File: src/rtl/piso_serializer.sv
// Parallel-in, serial-out converter with a one-word holding buffer so that
// back-to-back words stream out with no idle bit-times between frames.
module piso_serializer #(
    parameter int WIDTH     = 4,
    parameter bit LSB_FIRST = 1'b1
) (
    input  logic             clk,
    input  logic             reset,
    input  logic [WIDTH-1:0] parallel_in,
    input  logic             in_valid,
    output logic             in_ready,
    output logic             serial_out,
    output logic             serial_valid,
    output logic             frame_start,
    output logic             frame_end,
    output logic             busy
);

    localparam int CW = $clog2(WIDTH);
    localparam logic [CW-1:0] LAST = CW'(WIDTH - 1);

    typedef enum logic {IDLE, SHIFT} state_t;

    state_t           r_state;
    logic [CW-1:0]    r_cnt;
    logic [WIDTH-1:0] r_sreg;
    logic [WIDTH-1:0] r_hold;
    logic             r_hold_full;
    logic             r_serial_out;
    logic             r_serial_valid;
    logic             r_frame_start;
    logic             r_frame_end;
    logic             r_busy;

    state_t           w_nxt_state;
    logic [CW-1:0]    w_nxt_cnt;
    logic [WIDTH-1:0] w_nxt_sreg;
    logic [WIDTH-1:0] w_nxt_hold;
    logic             w_nxt_hold_full;
    logic             w_accept;
    logic             w_in_ready;

    function automatic logic pick_bit(input logic [WIDTH-1:0] word,
                                      input logic [CW-1:0]    idx);
        if (LSB_FIRST)
            return word[idx];
        else
            return word[LAST - idx];
    endfunction

    // in_ready is the only output with a combinational term (reset).
    assign w_in_ready = !r_hold_full && !reset;
    assign w_accept   = in_valid && w_in_ready;

    always_comb begin
        w_nxt_state     = r_state;
        w_nxt_cnt       = r_cnt;
        w_nxt_sreg      = r_sreg;
        w_nxt_hold      = r_hold;
        w_nxt_hold_full = r_hold_full;
        case (r_state)
            IDLE: begin
                if (w_accept) begin
                    w_nxt_sreg  = parallel_in;
                    w_nxt_cnt   = '0;
                    w_nxt_state = SHIFT;
                end
            end
            SHIFT: begin
                if (r_cnt == LAST) begin
                    // Frame boundary: drain hold first, else bypass a fresh word.
                    w_nxt_cnt = '0;
                    if (r_hold_full) begin
                        w_nxt_sreg      = r_hold;
                        w_nxt_hold_full = 1'b0;
                    end else if (w_accept) begin
                        w_nxt_sreg = parallel_in;
                    end else begin
                        w_nxt_state = IDLE;
                    end
                end else begin
                    w_nxt_cnt = r_cnt + CW'(1);
                    if (w_accept) begin
                        w_nxt_hold      = parallel_in;
                        w_nxt_hold_full = 1'b1;
                    end
                end
            end
            default: w_nxt_state = IDLE;
        endcase
    end

    // Outputs are registered from the next-state values so they always
    // describe the bit currently on the line.
    always_ff @(posedge clk or posedge reset) begin
        if (reset) begin
            r_state        <= IDLE;
            r_cnt          <= '0;
            r_sreg         <= '0;
            r_hold         <= '0;
            r_hold_full    <= 1'b0;
            r_serial_out   <= 1'b0;
            r_serial_valid <= 1'b0;
            r_frame_start  <= 1'b0;
            r_frame_end    <= 1'b0;
            r_busy         <= 1'b0;
        end else begin
            r_state        <= w_nxt_state;
            r_cnt          <= w_nxt_cnt;
            r_sreg         <= w_nxt_sreg;
            r_hold         <= w_nxt_hold;
            r_hold_full    <= w_nxt_hold_full;
            r_serial_valid <= (w_nxt_state == SHIFT);
            r_serial_out   <= (w_nxt_state == SHIFT) ? pick_bit(w_nxt_sreg, w_nxt_cnt) : 1'b0;
            r_frame_start  <= (w_nxt_state == SHIFT) && (w_nxt_cnt == '0);
            r_frame_end    <= (w_nxt_state == SHIFT) && (w_nxt_cnt == LAST);
            r_busy         <= (w_nxt_state == SHIFT) || w_nxt_hold_full;
        end
    end

    assign in_ready     = w_in_ready;
    assign serial_out   = r_serial_out;
    assign serial_valid = r_serial_valid;
    assign frame_start  = r_frame_start;
    assign frame_end    = r_frame_end;
    assign busy         = r_busy;

endmodule

File: config.mk
export PLATFORM = ihp-sg13g2
export DESIGN_NAME = piso_serializer
export DESIGN_NICKNAME = d
export VERILOG_FILES = /design/src/rtl/piso_serializer.sv
export SDC_FILE = /design/constraint.sdc
export NUM_CORES = 1
export LEC_CHECK = 0
export ABC_CLOCK_PERIOD_IN_PS = 1100
export BUFFER_PORTS_ARGS = -buffer_cell sg13g2_buf_2
export CAP_MARGIN = 10
export CORE_AREA = 20 20 83 86
export CTS_CLUSTER_SIZE = 7
export DETAILED_ROUTE_END_ITERATION = 16
export DIE_AREA = 0 0 103 106
export MAX_ROUTING_LAYER = Metal4
export RECOVER_POWER = 50
export SYNTH_ARGS = -nofsm -noshare
export SYNTH_HDL_FRONTEND = slang
export SYNTH_SLANG_ARGS = --single-unit
File: constraint.sdc
create_clock -name clk -period 1.1 [get_ports clk]
set_clock_uncertainty 0.15 [all_clocks]
set_input_delay 0 -clock clk [delete_from_list [all_inputs] [get_ports clk]]
set_output_delay 0 -clock clk [all_outputs]
set_load 0.03 [all_outputs]
==> out/metrics.csv, run 1 <==
stage,metric,value,unit
status,status,"complete, but fails checks",
status,failing checks,"hold timing, setup timing",
clocking,root buffer cell,buf_2,
power,worst vdd ir,7.129,mV
setup_path,crit path cell chain,"nor2_2, a22oi_1, buf_1, a22oi_1, o21ai_1, a22oi_1, a22oi_1",
global_routing,largest net degree at the start of global routing,9,
setup_path,R2R depth,7,
clocking,Worst-Skew Late Latency,190,ps
setup_path,"Max FO, Critical Path",5,
detailed_routing,via/cell ratio,5.880,
finish,Layout area overhead,30.37,%
detailed_routing,DR iter-0 viols,78,
floorplanning,Die H,106,µm
timing,relative slew slack,92.51,%
timing,actual slew at the worst max-slew pin,187.9,ps
floorplanning,IO Pins,13,
detailed_routing,routed vias,735,
logic_synthesis,part of the Yosys area used for sequential elements,55.61,%
placed_design,port bufs,12,
floorplanning,number of cell rows,16,
logic_synthesis,Syn Area/Cell,18.07,µm²
global_routing,initial antenna violation count,0,
logic_synthesis,Main synth FF type,dfrbpq_1,
floorplanning,die footprint,10920,µm²
hold_path,WHS Endpoint,r_hold_full,
setup_path,slowest CP cell,dfrbpq_2,
setup_path,CP Launch Type,flip-flop,
setup_path,CP max stage delay,200,ps
logic_synthesis,Synth warnings,1,
setup_path,reg-to-reg endpoint,serial_out,
global_routing,GRT Util Overall,5.753,%
timing,RSZ-0062 raised after global routing,true,
detailed_routing,Routed Antenna Nets,0,
finish,nets,132,
finish,share of cells above drive strength 1,18.40,%
floorplanning,initial core utilization,37.36,%
timing,Final period util,105.0,%
floorplanning,Well Taps,0,
timing,Final Hold Viols,1,
setup_path,WP data required,1010,ps
setup_path,reg2reg start,r_hold_full,
placed_design,Post-DP HPWL,2128,µm
hold_path,hold path cells,4,
finish,final instance area,1838,µm²
global_routing,number of global-route vias before repair,729,
clocking,clk sink count,16,
setup_path,Reg2Reg Setup Slack,-50,ps
timing,Max Fclk,866.1,MHz
power,Pleak,126.5,nW
setup_path,critical path class,reg2reg,
detailed_routing,WL per Instance,23.01,µm
clocking,Worst-path clk slew,50,ps
timing,Final setup viols,2,
timing,"Slew Viols, Final",0,
clocking,Num CTS Buffers,5,
timing,pins over their fanout limit,0,
detailed_routing,WL final,2876,µm
logic_synthesis,post-synthesis instance total,78,
setup_path,family with the most delay on the worst path,compound AO/OA/AOI/OAI gates,
logic_synthesis,post-synthesis net count,85,
timing,min Tclk post-route,1155,ps
clocking,TritonCTS clock tree,done,
logic_synthesis,post-synthesis register bit count,16,
hold_path,hold_sp,reset,
timing,final setup margin,-54.54,ps
placed_design,GP Congestion,0.5600,
hold_path,Hold/Removal Path Class,in2reg,
finish,Seq. cell area,787.5,µm²
global_routing,first-pass GRT wire length,4672,µm
detailed_routing,DRC viols,0,
setup_path,most used cell along the critical path,a22oi_1,
floorplanning,Core Region,3774,µm²
timing,Hold WS,-3.688,ps
finish,multi-input combinational cell area,606.0,µm²
finish,fill count,242,
global_routing,gr ovfl total,0,
floorplanning,Die W,103,µm
power,P per Cell Area,1370,nW/µm²
finish,"commonest non-fill, non-tap cell in the layout",buf_1,
setup_path,Crit. End Element,flip-flop,
finish,"commonest cells after routing, fill and taps aside","buf_1 (29), dfrbpq_1 (14), buf_2 (14)",
logic_synthesis,Post-Syn Area,1410,µm²
placed_design,Setup WS pre-CTS,-43.80,ps
clocking,H-tree Lvls,2,
logic_synthesis,Unique masters post-synth,17,
setup_path,WP buf/inv,1,
detailed_routing,1st-pass router iterations,4,
finish,# diodes,0,
setup_path,crit path DAT,1070,ps
placed_design,placed cell areas,1615,µm²
clocking,CTS Buffer Depth,2,
job,Max-Cap Viols,0,
worst register-to-register path, stage delays in order (launching register included):
cell and delay [ps]:
dfrbpq_2 200, nor2_2 100, a22oi_1 150, buf_1 110, a22oi_1 100, o21ai_1 80
a22oi_1 100, a22oi_1 60
sequential cells by signal, indices dropped and copies added, names as in the netlist:
register,count
frame_end,1
frame_start,1
r_sreg,4
r_hold,4
busy,1
r_cnt,2
serial_out,1
serial_valid,1
r_hold_full,1
per-layer routing:
metal	track usage (%)	vias up	routed length, µm
Metal1	-	388	-
Metal5	-	-	0
Metal4	0	0	134
Metal3	5.662	30	1103
Metal2	11.63	317	1638
how the worst max path moves through the flow:
stage	depth (start not counted)	to	slack (ps)	startpoint
3_3_place_gp	6	serial_out	-20	r_hold_full
5_1_grt	7	serial_out	-120	r_hold_full
6_report	7	serial_out	-50	r_hold_full
4_1_cts	6	serial_out	-20	r_hold_full
2_1_floorplan	6	serial_out	-40	r_hold_full
3_5_place_dp	6	serial_out	-40	r_hold_full
layout make-up:
class | instances | share of cell area (%)
Clock buffer | 7 | 3.258
Sequential cell | 16 | 42.84
Timing Repair Buffer | 41 | 19.45
Inverter | 5 | 1.481
Multi-Input combinational cell | 56 | 32.97
cells in the mapped netlist, types with 2 or more instances:
cell       n  area, µm²
a21oi_1   10      90.72
nor2_1     4      29.03
nand2_1    5      36.29
inv_1      5      27.22
a22oi_1    9      97.64
dfrbpq_1  16      783.8
o21ai_1    5      45.36
and2_1     2      18.14
mux2_1     5      90.72
nor2b_1    3      27.22
and3_1     7      88.91
nand3_1    2      18.14
logic make-up after synthesis:
kind of cell / synth area share, %
mux: 6.437
flops: 55.61
compound gates: 17.48
buf+inv: 2.575
simple gates: 17.89
metrics by stage:
step	hold slack, ps	power, W	std cells	utilization [%]	setup TNS, ps
5_1_grt	9.831	0.002693	125	48.70	-235.7
2_1_floorplan	-81.94	0.001900	78	-	-39.78
4_1_cts	-22.22	0.002464	119	47.07	-17.44
3_3_place_gp	49.04	0.002160	103	42.79	-24.17
6_report	-3.688	0.002519	125	48.70	-91.38
3_5_place_dp	52.38	0.002181	103	42.79	-43.80
report_power, final:
group,internal (W),switching (W)
sequential,0.00119,0.000113
combinational,0.000425,0.000555
clock,0.000110,0.000130
total,0.00172,0.000799
what timing repair did:
item | CTS | global route
setup endpoints to repair | 1 | 6
hold buffers | 4 | 0
pin swaps | 3 | 8
setup buffers | 5 | 6
resized for setup | 0 | 6
cloned | 0 | 0
endpoints found under the hold margin | 9 | 0
Power figures use the tool's default switching activity.
==> inputs of run 2 (changes only) <==
Settings changed: BUFFER_PORTS_ARGS -buffer_cell sg13g2_buf_2 to unset, DONT_BUFFER_PORTS set to 1, MAX_ROUTING_LAYER Metal4 to unset, PLACE_DENSITY set to 0.61.
==> run 2 against run 1 <==
Compared with the run above:
- the run ends with setup timing unresolved
- clock power about the same
- clock-buffer cell count unchanged
- hold slack improved by 23 ps
- combinational power increased by 16%
- register-to-register slack improved by 50 ps
- worst setup slack improved by 46 ps
- non-clock buffer count decreased by 1
- global-route usage decreased by 1.7 points
- sequential share of layout area decreased by 1.7 points
- routed wire length increased by 3.7%
- via count increased by 5.3%
- power increased by 8.8%
==> out/metrics.csv, run 2 (synthesis results as in run 1) <==
stage,metric,value,unit
timing,Final period util,100.7,%
status,status,"complete, but fails checks",
setup_path,crit path DAT,1020,ps
clocking,Worst-Skew Late Latency,190,ps
floorplanning,Die H,106,µm
floorplanning,Die W,103,µm
setup_path,"Max FO, Critical Path",6,
floorplanning,die footprint,10920,µm²
finish,Largest regs,"r_hold: 4 flops, r_sreg: 4 flops, r_cnt: 2 flops",
timing,relative slew slack,90.96,%
finish,"commonest non-fill, non-tap cell in the layout",buf_1,
floorplanning,Well Taps,0,
hold_path,hold path cells,4,
setup_path,slowest CP cell,dfrbpq_2,
power,Pleak,130.2,nW
global_routing,largest net degree at the start of global routing,9,
detailed_routing,Routed Metal3 length,1047,µm
floorplanning,IO Pins,13,
finish,nets,131,
power,worst vdd ir,10.04,mV
setup_path,Worst path depth,6,
finish,# diodes,0,
setup_path,Crit. End Element,flip-flop,
setup_path,CP Launch Type,flip-flop,
global_routing,initial antenna violation count,0,
setup_path,critical path class,reg2reg,
setup_path,crit path cell chain,"and2_2, and3_1, a21oi_1, o21ai_1, a21oi_2, a22oi_1",
floorplanning,initial core utilization,37.36,%
timing,Hold WS,19.14,ps
timing,RSZ-0062 raised after global routing,true,
setup_path,family with the most delay on the worst path,compound AO/OA/AOI/OAI gates,
floorplanning,number of cell rows,16,
clocking,CTS Buffer Depth,2,
job,Max-Cap Viols,0,
placed_design,GP Congestion,0.4531,
clocking,Worst-path clk slew,50,ps
detailed_routing,DR iter-0 viols,123,
setup_path,R2R depth,6,
clocking,H-tree Lvls,2,
global_routing,gr ovfl total,0,
clocking,TritonCTS clock tree,done,
detailed_routing,Routed Antenna Nets,0,
finish,Seq. cell area,791.1,µm²
detailed_routing,routed vias,774,
global_routing,number of global-route vias before repair,711,
timing,pins over their fanout limit,0,
setup_path,WP data required,1010,ps
setup_path,WP buf/inv,0,
hold_path,Hold/Removal Path Class,in2reg,
finish,multi-input combinational cell area,622.3,µm²
timing,Final setup viols,1,
finish,Layout area overhead,36.55,%
detailed_routing,WL per Instance,24.04,µm
detailed_routing,via/cell ratio,6.242,
global_routing,GRT Util Overall,4.007,%
detailed_routing,wl on Metal2,1707,µm
finish,final instance area,1925,µm²
finish,share of cells above drive strength 1,21.77,%
timing,Final Hold Viols,0,
placed_design,port bufs,0,
placed_design,placed cell areas,1557,µm²
clocking,root buffer cell,buf_2,
detailed_routing,WL final,2981,µm
timing,setup TNS,-8.091,ps
timing,min Tclk post-route,1108,ps
global_routing,first-pass GRT wire length,4500,µm
finish,fill count,208,
timing,final setup margin,-8.091,ps
placed_design,Post-DP HPWL,1935,µm
power,P per Cell Area,1423,nW/µm²
timing,actual slew at the worst max-slew pin,226.8,ps
timing,Max Fclk,902.5,MHz
clocking,Num CTS Buffers,5,
status,failing checks,setup timing,
detailed_routing,DRC viols,0,
detailed_routing,Metal4 WL post-DR,226,µm
finish,"commonest cells after routing, fill and taps aside","buf_1 (27), dfrbpq_1 (12), a22oi_1 (9), buf_2 (9), and3_1 (7)",
clocking,clk sink count,16,
floorplanning,Core Region,3774,µm²
placed_design,Setup WS pre-CTS,-43.39,ps
detailed_routing,1st-pass router iterations,4,
timing,"Slew Viols, Final",0,
setup_path,CP max stage delay,210,ps
==> run 2: layer usage <==
layer	track usage [%]	part of all wire, %
Metal2	12.32	57
Metal3	4.872	35
Metal4	0	7.6
Metal5	0	0
==> run 2: final cells by class <==
type / instances / share of cell area, %
Timing Repair Buffer: 40 / 22.05
Inverter: 5 / 1.414
Clock buffer: 7 / 3.110
Multi-Input combinational cell: 56 / 32.33
Sequential cell: 16 / 41.09
==> run 2: path summary, 6_finish.rpt <==
kind                           startpoint         end  slack (ps)
max                              r_cnt[0]  serial_out          -8
min reg2reg                     r_hold[0]   r_hold[0]         170
min                        parallel_in[3]   r_sreg[3]          20
max in group asynchronous           reset   r_sreg[1]         240
max reg2reg                      r_cnt[0]  serial_out          -8
min in group asynchronous           reset   r_hold[1]         260
==> run 2: what timing repair did <==
action	in CTS	in global routing
setup endpoints to repair	6	8
gates resized for setup	9	6
setup buffers	10	7
hold buffers	6	0
hold endpoints to repair	14	0
pin swaps	8	13
==> run 2: worst min-delay path: stages <==
cell     delay, ps
and3_1          70
a22oi_1         70
o21ai_1        100
buf_1           90
==> run 2: through the flow <==
step / utilization [%] / cells / total power, W
3_3_place_gp: 41.25 / 97 / 0.002155
6_report: 51.01 / 124 / 0.002740
5_1_grt: 51.01 / 124 / 0.002898
3_5_place_dp: 41.25 / 97 / 0.002160
2_1_floorplan: - / 78 / 0.001900
4_1_cts: 49.38 / 120 / 0.002635
==> run 2: where the power goes <==
group / total, W / switching, W / internal, W
Combinational: 0.00114 / 0.000558 / 0.000580
Clock: 0.000239 / 0.000129 / 0.000110
Sequential: 0.00136 / 0.000169 / 0.00119
